**src/rtl/freq_meter_bcd_pkg.sv**
```systemverilog
// Shared types and gate-length helper for the BCD frequency meter.
// Gate lengths are decade fractions of the range-0 gate.
package freq_meter_pkg;

  typedef enum logic [1:0] {
    IDLE,
    ARM,
    GATE
  } fm_state_t;

  localparam int BCD_W = 4;

  localparam int unsigned DECADE [10] = '{
    1, 10, 100, 1000, 10000,
    100000, 1000000, 10000000,
    100000000, 1000000000
  };

  // Only ever evaluated on constants, so no divider is built.
  function automatic int unsigned gate_len(
    input int unsigned rng,
    input int unsigned gate_cycles
  );
    return gate_cycles / DECADE[rng];
  endfunction

endpackage

```
**src/rtl/freq_meter_bcd_counter.sv**
```systemverilog
// Saturating ripple BCD counter: clear, inc, digits, sat.
// next_digits/next_sat expose the value after this cycle's inc.
module bcd_sat_counter
  import freq_meter_pkg::*;
#(
  parameter int DIGITS_NUM = 6
) (
  input  logic                        clk,
  input  logic                        resetn,
  input  logic                        clear,
  input  logic                        inc,
  output logic [BCD_W*DIGITS_NUM-1:0] digits,
  output logic                        sat,
  output logic [BCD_W*DIGITS_NUM-1:0] next_digits,
  output logic                        next_sat
);

  logic             carry;
  logic             all9;
  logic [BCD_W-1:0] d;

  always_comb begin
    carry       = inc;
    all9        = 1'b1;
    d           = '0;
    next_digits = digits;
    for (int i = 0; i < DIGITS_NUM; i++) begin
      d = digits[i*BCD_W +: BCD_W];
      if (d != 4'd9) all9 = 1'b0;
      if (carry) begin
        if (d == 4'd9) begin
          next_digits[i*BCD_W +: BCD_W] = '0;
        end else begin
          next_digits[i*BCD_W +: BCD_W] = d + 4'd1;
          carry = 1'b0;
        end
      end
    end
    // At all-9s the count holds and only the flag moves.
    if (all9 && inc) next_digits = digits;
    next_sat = sat | (inc & all9);
  end

  always_ff @(posedge clk or negedge resetn) begin
    if (!resetn) begin
      digits <= '0;
      sat    <= 1'b0;
    end else if (clear) begin
      digits <= '0;
      sat    <= 1'b0;
    end else begin
      digits <= next_digits;
      sat    <= next_sat;
    end
  end

endmodule

```
**src/rtl/freq_meter_bcd.sv**
```systemverilog
// Gated frequency meter: counts sig_in rises over back-to-back gate
// windows and publishes the count as packed BCD.
// Ports: clk_in, resetn_in (async low), enable_in, range_in, sig_in;
// digits_out, overflow_out, result_stb_out (1-cycle), busy_out.
module freq_meter_bcd
  import freq_meter_pkg::*;
#(
  parameter int DIGITS_NUM  = 6,
  parameter int GATE_CYCLES = 1000000,
  parameter int RANGES      = 3
) (
  input  logic                        clk_in,
  input  logic                        resetn_in,
  input  logic                        enable_in,
  input  logic [$clog2(RANGES)-1:0]   range_in,
  input  logic                        sig_in,
  output logic [BCD_W*DIGITS_NUM-1:0] digits_out,
  output logic                        overflow_out,
  output logic                        result_stb_out,
  output logic                        busy_out
);

  localparam int RW = $clog2(RANGES);
  localparam int TW = $clog2(GATE_CYCLES);
  localparam logic [RW-1:0] RMAX = RW'(RANGES - 1);

  if ((GATE_CYCLES % DECADE[RANGES-1]) != 0 ||
      gate_len(RANGES - 1, GATE_CYCLES) < 2) begin : g_bad_cfg
    $error("freq_meter_bcd: bad GATE_CYCLES/RANGES");
  end

  // Terminal timer value per range, all constants.
  logic [TW-1:0] last_tab [RANGES];
  for (genvar r = 0; r < RANGES; r++) begin : g_tab
    assign last_tab[r] = TW'(gate_len(r, GATE_CYCLES) - 1);
  end

  logic s1, s2, prev, rise;

  fm_state_t     state, state_nxt;
  logic [TW-1:0] timer, timer_nxt;
  logic [RW-1:0] range_q, range_nxt, range_eff;
  logic          clr, inc, publish, terminal;

  logic [BCD_W*DIGITS_NUM-1:0] count, count_nxt;
  logic                        sat, sat_nxt;

  always_ff @(posedge clk_in or negedge resetn_in) begin
    if (!resetn_in) begin
      s1   <= 1'b0;
      s2   <= 1'b0;
      prev <= 1'b0;
    end else begin
      s1   <= sig_in;
      s2   <= s1;
      prev <= s2;
    end
  end

  assign rise      = s2 & ~prev;
  assign range_eff = (range_in > RMAX) ? RMAX : range_in;
  assign terminal  = (state == GATE) &&
                     (timer == last_tab[range_q]);
  assign busy_out  = (state == GATE);

  always_comb begin
    state_nxt = state;
    timer_nxt = timer;
    range_nxt = range_q;
    clr       = 1'b0;
    inc       = 1'b0;
    publish   = 1'b0;
    unique case (state)
      IDLE: begin
        clr = 1'b1;
        if (enable_in) state_nxt = ARM;
      end
      ARM: begin
        clr       = 1'b1;
        timer_nxt = '0;
        range_nxt = range_eff;
        state_nxt = GATE;
      end
      GATE: begin
        if (!enable_in) begin
          state_nxt = IDLE;
        end else if (terminal) begin
          // Edge at T still lands in the closing window via count_nxt.
          inc       = rise;
          publish   = 1'b1;
          clr       = 1'b1;
          timer_nxt = '0;
          range_nxt = range_eff;
        end else if (range_eff != range_q) begin
          state_nxt = ARM;
        end else begin
          inc       = rise;
          timer_nxt = timer + TW'(1);
        end
      end
      default: state_nxt = IDLE;
    endcase
  end

  always_ff @(posedge clk_in or negedge resetn_in) begin
    if (!resetn_in) begin
      state   <= IDLE;
      timer   <= '0;
      range_q <= '0;
    end else begin
      state   <= state_nxt;
      timer   <= timer_nxt;
      range_q <= range_nxt;
    end
  end

  always_ff @(posedge clk_in or negedge resetn_in) begin
    if (!resetn_in) begin
      digits_out     <= '0;
      overflow_out   <= 1'b0;
      result_stb_out <= 1'b0;
    end else begin
      result_stb_out <= publish;
      if (publish) begin
        digits_out   <= count_nxt;
        overflow_out <= sat_nxt;
      end
    end
  end

  bcd_sat_counter #(
    .DIGITS_NUM (DIGITS_NUM)
  ) u_cnt (
    .clk         (clk_in),
    .resetn      (resetn_in),
    .clear       (clr),
    .inc         (inc),
    .digits      (count),
    .sat         (sat),
    .next_digits (count_nxt),
    .next_sat    (sat_nxt)
  );

endmodule

```
**config.mk**
```make
export PLATFORM = asap7
export DESIGN_NAME = freq_meter_bcd
export DESIGN_NICKNAME = d
export VERILOG_FILES = /design/src/rtl/freq_meter_bcd_pkg.sv /design/src/rtl/freq_meter_bcd_counter.sv /design/src/rtl/freq_meter_bcd.sv
export SDC_FILE = /design/constraint.sdc
export NUM_CORES = 1
export LEC_CHECK = 0
export BUFFER_PORTS_ARGS = -buffer_cell BUFx2_ASAP7_75t_R
export CORE_MARGIN = 1.2
export CORE_UTILIZATION = 39
export CORNER = BC
export DETAILED_ROUTE_END_ITERATION = 10
export SETUP_SLACK_MARGIN = 30.0
export SYNTH_ARGS = -nofsm -noshare
export SYNTH_HDL_FRONTEND = slang
export SYNTH_SLANG_ARGS = --single-unit
```
**constraint.sdc**
```tcl
# times in ps, capacitances in fF
create_clock -name clk_in -period 420 [get_ports clk_in]
set_clock_uncertainty 20 [all_clocks]
set_input_delay 21 -clock clk_in [delete_from_list [all_inputs] [get_ports clk_in]]
set_output_delay 21 -clock clk_in [all_outputs]
set_load 1 [all_outputs]
```
==> results of run 1 <==
## layout by cell type, fill, tap and decap left out, types with 3 or more instances in the layout
master	count
AND2x2	53
AND3x1	20
AND4x1	13
AND5x1	7
AO21x1	28
AO221x1	3
AOI21x1	8
AOI22x1	3
BUFx2	52
BUFx4	9
DFFASRHQNx1	78
INVx1	67
NAND2x1	33
NOR2x1	10
NOR3x1	3
OA211x2	8
OA21x2	25
OA22x2	5
OAI21x1	9
OAI22x1	3
OR2x2	10
OR3x1	13
OR4x1	4
OR4x2	3
OR5x1	5
TIEHIx1	78
XNOR2x2	13
XOR2x2	4
## synth_stat cells
cell type | n | area share (%)
NAND2x1 | 33 | 4.4
BUFx2 | 12 | 1.3
AOI221x1 | 2 | 0.62
XNOR2x2 | 13 | 3.2
OR4x1 | 4 | 0.62
OA22x2 | 5 | 1.1
BUFx6f | 1 | 0.22
AOI21x1 | 8 | 1.4
XOR2x2 | 4 | 0.98
BUFx4f | 1 | 0.18
OR3x2 | 2 | 0.31
AO221x1 | 3 | 0.67
AND2x2 | 53 | 7.1
OR4x2 | 3 | 0.54
OA21x2 | 25 | 3.9
AND4x1 | 13 | 2.0
AND3x1 | 20 | 2.7
NOR2x2 | 1 | 0.22
DFFASRHQNx1 | 78 | 45
OR3x1 | 13 | 1.7
OR5x1 | 5 | 0.89
OAI21x1 | 9 | 1.6
AOI22x1 | 3 | 0.67
OAI22x1 | 3 | 0.67
AND5x2 | 1 | 0.45
NOR2x1 | 10 | 1.3
NAND3x1 | 2 | 0.49
BUFx3 | 2 | 0.27
INVx1 | 67 | 4.5
AO21x2 | 1 | 0.16
AND2x4 | 1 | 0.22
OR2x2 | 10 | 1.3
AND5x1 | 7 | 1.2
NOR3x1 | 3 | 0.74
AO211x2 | 1 | 0.36
OR3x4 | 2 | 0.40
TIEHIx1 | 1 | 0.067
AO22x1 | 2 | 0.40
OA211x2 | 8 | 1.4
AO32x1 | 2 | 0.36
AND3x2 | 1 | 0.16
AO21x1 | 28 | 3.7
## through the flow
step / total power [mW] / instance area, um2 / cells / hold WS, ps / setup WS [ps]
final: 0.474 / 75.3 / 684 / -1.24 / 63.2
after global routing: 0.494 / 75.3 / 684 / 3.12 / 56.2
after CTS: 0.477 / 75.3 / 684 / 1.99 / 69.3
after detailed placement: 0.310 / 72.7 / 652 / 2.26 / 78.0
after global placement: 0.309 / 72.7 / 652 / 2.14 / 82.8
after floorplan: 0.301 / 68.7 / 540 / -15.9 / 92.3
## per-layer routing
layer  part of all wire [%]  vias to the layer above  wire length [um]
M5                      2.0                        0                26
M2                       40                     2590               504
M1                        -                     1732                 -
M3                       51                      200               651
M7                        0                        -                 0
M6                        0                        0                 0
M4                      7.0                       29                89
## critical path: stages (launching register included)
cell         delay (ps)
DFFASRHQNx1          68
INVx1                37
OR4x1                36
AO221x1              25
OR5x1                35
OR2x2                40
NAND2x1              34
AND3x1               21
BUFx2                13
AO21x1               11
## state kept, by name, indices dropped and copies added (netlist names)
name	cells
digits_out	24
overflow_out	1
prev	1
range_q	2
result_stb_out	1
s1	1
s2	1
state	2
timer	20
u_cnt.digits	24
u_cnt.sat	1
## worst paths after layout
path,startpoint,to,slack [ps],cells after the start
min in group clk_in,range_in[1],range_q[1],4,5
setup reg to reg,range_q[1],range_q[0],63,9
max in group asynchronous,resetn_in,timer[1],343,4
hold / removal,resetn_in,digits_out[23],-1,4
hold reg to reg,s1,s2,11,1
setup / recovery,range_q[1],range_q[0],63,9
## cell families after synthesis
group / count (synthesis)
AND/OR/NAND/NOR: 184
AO/OA/AOI/OAI: 100
buffers and inverters: 83
flip-flops: 78
XOR/XNOR: 17
other: 1
## cell type report
cell class	count	area share [%]
clock buffers	13	1.61
clock inverters	3	0.329
inverters	67	3.89
multi-input cells	301	41.9
flip-flops and latches	78	39.3
well taps	94	3.64
tie cells	78	4.53
repair buffers	50	4.88
## power by group through the flow
stage	Sequential, mW	Clock (mW)	Combinational (mW)
after floorplan	0.188	0	0.113
after global placement	0.199	0	0.111
after detailed placement	0.199	0	0.111
after CTS	0.194	0.168	0.115
after global routing	0.195	0.177	0.122
final	0.194	0.164	0.116
## repair_timing
action | in CTS | in global routing
hold buffers | 16 | 0
setup buffers | 0 | 0
endpoints found under the hold margin | 37 | 0
==> metrics.md, run 1 <==
| Metric | Value |
|---|---|
| Status | `complete, but fails checks` |
| Failing checks | `hold timing` |
| M3 GRT Util | `14.3%` |
| Max Slew Vio Count | `0` |
| #FFs+latches synth | `78` |
| M2 usage | `15.3%` |
| Die Wd | `between 15 and 20 um` |
| HPWL Detailed | `924 um` |
| Via count | `4551` |
| CP startpoint kind | `register` |
| IO buf count | `32` |
| # setup viols final | `0` |
| ANT nets after route | `0` |
| DR WL/cell | `around 1.9 um` |
| Iter 0 DRT Violations | `101` |
| Multi-input logic area | `roughly 32 um2` |
| Arrival time of the worst setup path | `372 ps` |
| Largest net degree at the start of global routing | `49` |
| Overflow after GRT | `0` |
| Sw Ratio | `38.8%` |
| Vias/cell | `6.65` |
| Grt peak-use layer | `M2` |
| Combinational power share | `24.4%` |
| Crit path required time | `about 440 ps` |
| M4 Track Usage GR | `under 10%` |
| Hold WS | `-1.24 ps` |
| H-Tree Level Count | `3` |
| 1st-pass router iterations | `4` |
| Unrepaired setup endpoints after global routing | `no` |
| CTS resizes | `0` |
| Worst-Margin Slew | `129 ps` |
| Adder-cell share of the synthesized area | `0%` |
| Internal power contribution | `290 uW` |
| Chip height | `about 15 um` |
| Top Ports | `33` |
| NetSw | `184 uW` |
| Filler cell count | `835` |
| Synth warn | `1` |
| Final nets | `591` |
| First-pass GRT wire length | `2050 um` |
| WS Path Type | `register to register` |
| Cts bufs inserted | `9` |
| Sink Count | `78` |
| Power Density | `roughly 6300 nW/um2` |
| Post-Route WL | `~1300 um` |
| Synth unique cells | `between 40 and 50` |
| Core region area | `163 um2` |
| Worst-Skew Late Latency | `48 ps` |
| Xor and xnor area share after synthesis | `4.17%` |
| Synth Instances | `463` |
| Pleak | `39.4 nW` |
| Clock Power Share | `34.6%` |
| Reg area | `29.6 um2` |
| Reg clk slew, reported paths | `18 ps` |
| Maximum clock frequency | `between 2000 and 3000 MHz` |
| Final Core Density | `between 40% and 50%` |
| Diode count | `0` |
| Complex-gate fraction of the synthesized area | `17.1%` |
| Main combinational cell family by area after synthesis | `simple AND/OR/NAND/NOR gates` |
| Mapped Area | `65.4 um2` |
| Initial core utilization | `40.1%` |
| Overall Global Routing Usage | `6.85%` |
| Final Hold Vio Count | `2` |
| Area Overhead vs Synth | `15.2%` |
| Seq/Total Area, Yosys | `between 40% and 50%` |
| Tcrit/Tclk final | `84.9%` |
| CTS tree | `built` |
| Root Buffer | `BUFx4` |
| Simple-gate portion of the synthesized area | `26.9%` |
| Clock buffer depth | `2` |
| Flop pwr share | `41.0%` |
| Slew headroom | `between 50% and 60%` |
| Share of layout cells above drive strength 1 | `between 30% and 40%` |
| Hold/Removal Path Class | `primary input to asynchronous set/reset pin` |
| Vias in the first global route | `roughly 4.2k` |
| Setup TNS | `0 ps` |
| Row Count | `47` |
| Synthesized area per cell | `0.141 um2` |
| DRC violations left | `0` |
| Die ar. | `approximately 240 um2` |
| CP max FO | `19` |
| Tmin final | `357 ps` |
| Maxcap violations | `0` |
| Final Wtd Congestion | `0.562` |
| Maximum vdd ir drop | `1.69 mV` |
| Critical Path End Type | `register` |
No activity file was read; power rests on OpenSTA's default activity.
==> inputs of run 2 (changes only) <==
- clock period: 420 -> 360 ps (I/O delays scaled with it)
==> metrics.md, run 2 (synthesis gave the netlist of run 1 again) <==
| Metric | Value |
|---|---|
| Overflow after GRT | `0` |
| Slew headroom | `approximately half` |
| Final nets | `604` |
| Tmin final | `between 300 and 400 ps` |
| Diode count | `0` |
| CTS tree | `built` |
| Initial core utilization | `between 40% and 50%` |
| Crit path required time | `roughly 380 ps` |
| Area Overhead vs Synth | `17.8%` |
| Power Density | `7560 nW/um2` |
| Most frequent cells in the layout | `DFFASRHQNx1, TIEHIx1, INVx1` |
| Setup TNS | `0 ps` |
| NetSw | `238 uW` |
| Filler cell count | `865` |
| Post-Route WL | `approximately 1300 um` |
| Share of layout cells above drive strength 1 | `between 30% and 40%` |
| Reg clk slew, reported paths | `21 ps` |
| Maxcap violations | `0` |
| RR Endpoint | `timer[18]` |
| Combinational power share | `27.6%` |
| Die Wd | `15.3 um` |
| Status | `finished clean` |
| Reg area | `29.6 um2` |
| Maximum clock frequency | `3100 MHz` |
| CTS resizes | `0` |
| Clock buffer depth | `2` |
| Internal power contribution | `344 uW` |
| CP startpoint kind | `register` |
| Via count | `4661` |
| Chip height | `15.3 um` |
| Row Count | `47` |
| Worst-Margin Slew | `between 150 and 200 ps` |
| ANT nets after route | `0` |
| Arrival time of the worst setup path | `339 ps` |
| Final Hold Vio Count | `0` |
| Cts bufs inserted | `9` |
| Root Buffer | `BUFx4` |
| Clock Power Share | `35.7%` |
| Hold/Removal Path Class | `primary input to register` |
| RR Startpoint | `timer[3]` |
| CP max FO | `5` |
| Unrepaired setup endpoints after global routing | `no` |
| Iter 0 DRT Violations | `133` |
| Final Wtd Congestion | `0.523` |
| Largest registers | `digits_out (24), u_cnt.digits (24), timer (20)` |
| Sw Ratio | `between 40 and 50%` |
| Reg2reg path depth | `8` |
| Maximum vdd ir drop | `1.95 mV` |
| Critical path launch point | `timer[3]` |
| Critical Path End Type | `register` |
| HPWL Detailed | `a little over 900 um` |
| Tcrit/Tclk final | `approximately nine tenths` |
| Overall Global Routing Usage | `6.89%` |
| Multi-input logic area | `around 32 um2` |
| Core region area | `about 160 um2` |
| # setup viols final | `0` |
| Flop pwr share | `36.8%` |
| Critical Path Sink | `timer[18]` |
| WS Path Type | `register to register` |
| Max Slew Vio Count | `0` |
| Largest net degree at the start of global routing | `just under 50` |
| H-Tree Level Count | `3` |
| R2r setup slk | `37 ps` |
| DRC violations left | `0` |
| Sink Count | `78` |
| Pleak | `41.6 nW` |
| DR WL/cell | `1.81 um` |
| Worst-Skew Late Latency | `49 ps` |
| IO buf count | `32` |
| First-pass GRT wire length | `2090 um` |
| 1st-pass router iterations | `3` |
| Vias in the first global route | `4299` |
| Die ar. | `around 240 um2` |
| Vias/cell | `6.69` |
| Hold WS | `3.42 ps` |
| Top Ports | `33` |
[run 2: changes by cell type in the layout (fill, tap and decap cells not counted), sizes merged]
cell,previous run,this run
INV,70,73
BUF,63,72
CKINVDC,0,1
[run 2: cell type report]
| type | instances | area share [%] |
|---|---|---|
| well taps | 94 | 3.56 |
| inverters | 67 | 3.81 |
| repair buffers | 63 | 6.53 |
| tie cells | 78 | 4.43 |
| clock buffers | 9 | 1.19 |
| multi-input cells | 301 | 40.9 |
| clock inverters | 7 | 1.14 |
| flip-flops and latches | 78 | 38.4 |
[run 2: per-stage QoR]
step           power [mW]  setup slack (ps)  instance area [um2]  utilization, %  std cells
2_1_floorplan       0.351              32.3                 68.7               -        540
3_3_place_gp        0.369              31.0                 73.4            45.0        658
3_5_place_dp        0.371              28.1                 73.4            45.0        658
4_1_cts             0.583              31.4                 76.7            47.0        694
5_1_grt             0.604              30.4                 77.0            47.2        697
6_report            0.582              37.1                 77.0            47.2        697
[run 2: power groups by stage]
stage	combinational, mW	clock [mW]	sequential, mW
floorplan	0.132	0	0.220
global placement	0.144	0	0.225
detailed placement	0.145	0	0.225
CTS	0.153	0.212	0.218
global route	0.168	0.221	0.214
finish	0.160	0.208	0.214
[run 2: worst max-delay path, cell delays in order (launching register included)]
cell	delay (ps)
DFFASRHQNx1	47
OR4x2	39
OR5x1	38
OR3x2	30
AO21x2	25
OR4x2	38
OR3x2	31
XOR2x2	27
AND2x4	13
[run 2: what timing repair did]
item	CTS	global route
setup buffers	3	3
hold buffers	17	0
endpoints found under the setup margin	1	19
hold endpoints to repair	58	0
pin swaps	0	1
[run 2: worst min-delay path by stage]
stage,startpoint,end,cells past startpoint
after global placement,sig_in,s1,1
after detailed placement,sig_in,s1,1
after global routing,enable_in,state[0],5
after floorplan,resetn_in,digits_out[0],0
final,enable_in,state[0],5
after CTS,enable_in,state[0],5
[run 2: routing by layer]
layer	global-route usage [%]	routed length, um	vias to the layer above
M1	-	-	1758
M2	15.4	500	2649
M3	14.4	654	221
M4	1.59	79	33
M5	2.07	30	0
M6	0	0	0
M7	0	0	-
==> inputs of run 3 (changes only) <==
- CAP_MARGIN: unset -> 10
- CORE_UTILIZATION: 39 -> 61
- PLACE_DENSITY: unset -> 0.82
==> metrics.md, run 3 (synthesis gave the netlist of run 1 again) <==
| Metric | Value |
|---|---|
| Worst-Margin Slew | `between 100 and 150 ps` |
| Post-Route WL | `1170 um` |
| Vias/cell | `6.84` |
| Top Ports | `33` |
| Overflow after GRT | `0` |
| Share of layout cells above drive strength 1 | `34.7%` |
| Final nets | `604` |
| Tmin final | `325 ps` |
| Reg clk slew, reported paths | `24 ps` |
| DRC violations left | `0` |
| Initial core utilization | `between 60% and 70%` |
| Slowest stage cell, crit path | `DFFASRHQNx1` |
| Final Hold Vio Count | `0` |
| IO buf count | `32` |
| Sink Count | `approximately 80` |
| Dpl cells | `637` |
| Final Wtd Congestion | `between 0.5 and 0.6` |
| Largest net degree at the start of global routing | `45` |
| Slack of the critical path | `34.9 ps` |
| DR WL/cell | `1.74 um` |
| Area Overhead vs Synth | `16.3%` |
| Arrival time of the worst setup path | `339 ps` |
| 1st-pass router iterations | `4` |
| Filler cell count | `513` |
| First-pass GRT wire length | `1920 um` |
| Pre-CTS setup slack | `roughly 28 ps` |
| Status | `finished clean` |
| Setup TNS | `0 ps` |
| Core region area | `102 um2` |
| Non-filler cells, final | `674` |
| Vias in the first global route | `4208` |
| Slew headroom | `between 60% and 70%` |
| Crit-path cells | `OR4x2, OR5x1, OR3x2, AO21x2, OR4x2, OR3x2, XOR2x2, AND2x4` |
| Most frequent cells in the layout | `DFFASRHQNx1, TIEHIx1, INVx1` |
| Tcrit/Tclk final | `90.3%` |
| Row Count | `37` |
| Die Wd | `12.8 um` |
| Cts bufs inserted | `9` |
| Iter 0 DRT Violations | `110` |
| HPWL Detailed | `867 um` |
| Crit path required time | `~370 ps` |
| Chip height | `roughly 13 um` |
| Maxcap violations | `0` |
| CP startpoint kind | `register` |
| Max Slew Vio Count | `0` |
| Pleak | `41.3 nW` |
| Die ar. | `between 150 and 200 um2` |
| CP peak stage delay | `51 ps` |
| # setup viols final | `0` |
| Hold/Removal Path Class | `primary input to asynchronous set/reset pin` |
| Root Buffer | `BUFx2` |
| Critical Path End Type | `register` |
| WS Path Type | `register to register` |
| Diode count | `0` |
| Maximum clock frequency | `just over 3000 MHz` |
| CP max FO | `6` |
| Worst-Skew Late Latency | `47 ps` |
| CTS tree | `built` |
| H-Tree Level Count | `3` |
| Overall Global Routing Usage | `8.87%` |
| ANT nets after route | `0` |
| Via count | `4609` |
| Largest registers | `digits_out (24), u_cnt.digits (24), timer (20)` |
| Maximum vdd ir drop | `~3.0 mV` |
| Unrepaired setup endpoints after global routing | `no` |
| Clock buffer depth | `2` |
| Power Density | `7540 nW/um2` |
## run 3: cell types whose count changed in the layout (fill, tap and decap cells not counted), sizes merged
| cell | delta |
|---|---|
| BUF | +4 |
| CKINVDC | -1 |
| INV | -6 |
## run 3: worst max-delay path, delay by kind of cell, from the launching register on
kind	cells	cell delay, ps
xor gates and xnor gates	1	27
and+or+nand+nor	6	191
AOI/OAI and AO/OA	1	22
DFF	1	51
## run 3: layer usage
layer  GRT usage, %  wire length [um]  up-vias  part of all wire [%]
M2             19.1               399     2526                    34
M3             19.3               623      297                    53
M5             2.44                25        0                   2.1
M7                0                 0        -                     0
M4             2.39               122       31                    10
M6                0                 0        0                     0
M1                -                 -     1755                     -
## run 3: path summary, 6_finish.rpt
check	from	to	slack, ps	depth (start not counted)
worst max-delay path	timer[3]	timer[18]	35	8
worst min-delay path	resetn_in	u_cnt.digits[18]	5	5
worst max register to register	timer[3]	timer[18]	35	8
worst min register to register	s1	s2	12	1
max in group asynchronous	resetn_in	timer[3]	274	5
min in group clk_in	enable_in	state[0]	6	5
## run 3: cell type report
class	instances	area [um2]	area share, %
tie	78	3.41	4.49
tap	74	2.16	2.84
sequential	78	29.6	38.9
clock buffer	13	1.47	1.94
multi-input combinational	301	31.6	41.5
timing repair buffer	63	4.90	6.45
inverter	67	2.93	3.86
## run 3: stage by stage
| stage | hold WS, ps | total power [mW] | utilization (%) | instance area, um2 |
|---|---|---|---|---|
| 2_1_floorplan | -18.9 | 0.351 | - | 68.7 |
| 3_3_place_gp | -0.865 | 0.368 | 70.8 | 72.6 |
| 3_5_place_dp | -0.811 | 0.369 | 70.8 | 72.6 |
| 4_1_cts | 3.50 | 0.569 | 73.8 | 75.6 |
| 5_1_grt | 2.60 | 0.592 | 74.2 | 76.0 |
| 6_report | 4.70 | 0.573 | 74.2 | 76.0 |
## run 3: what timing repair did
item | in CTS | in global routing
hold endpoints to repair | 41 | 0
pin swaps | 2 | 0
resized for setup | 0 | 2
setup endpoints to repair | 1 | 26
hold buffers | 18 | 0
setup buffers | 3 | 3
## run 3: power breakdown
group	switching (mW)	leakage [nW]	internal, mW
Clock	0.101	1.15	0.0955
Sequential	0.00795	8.13	0.207
Combinational	0.0974	32.0	0.0639
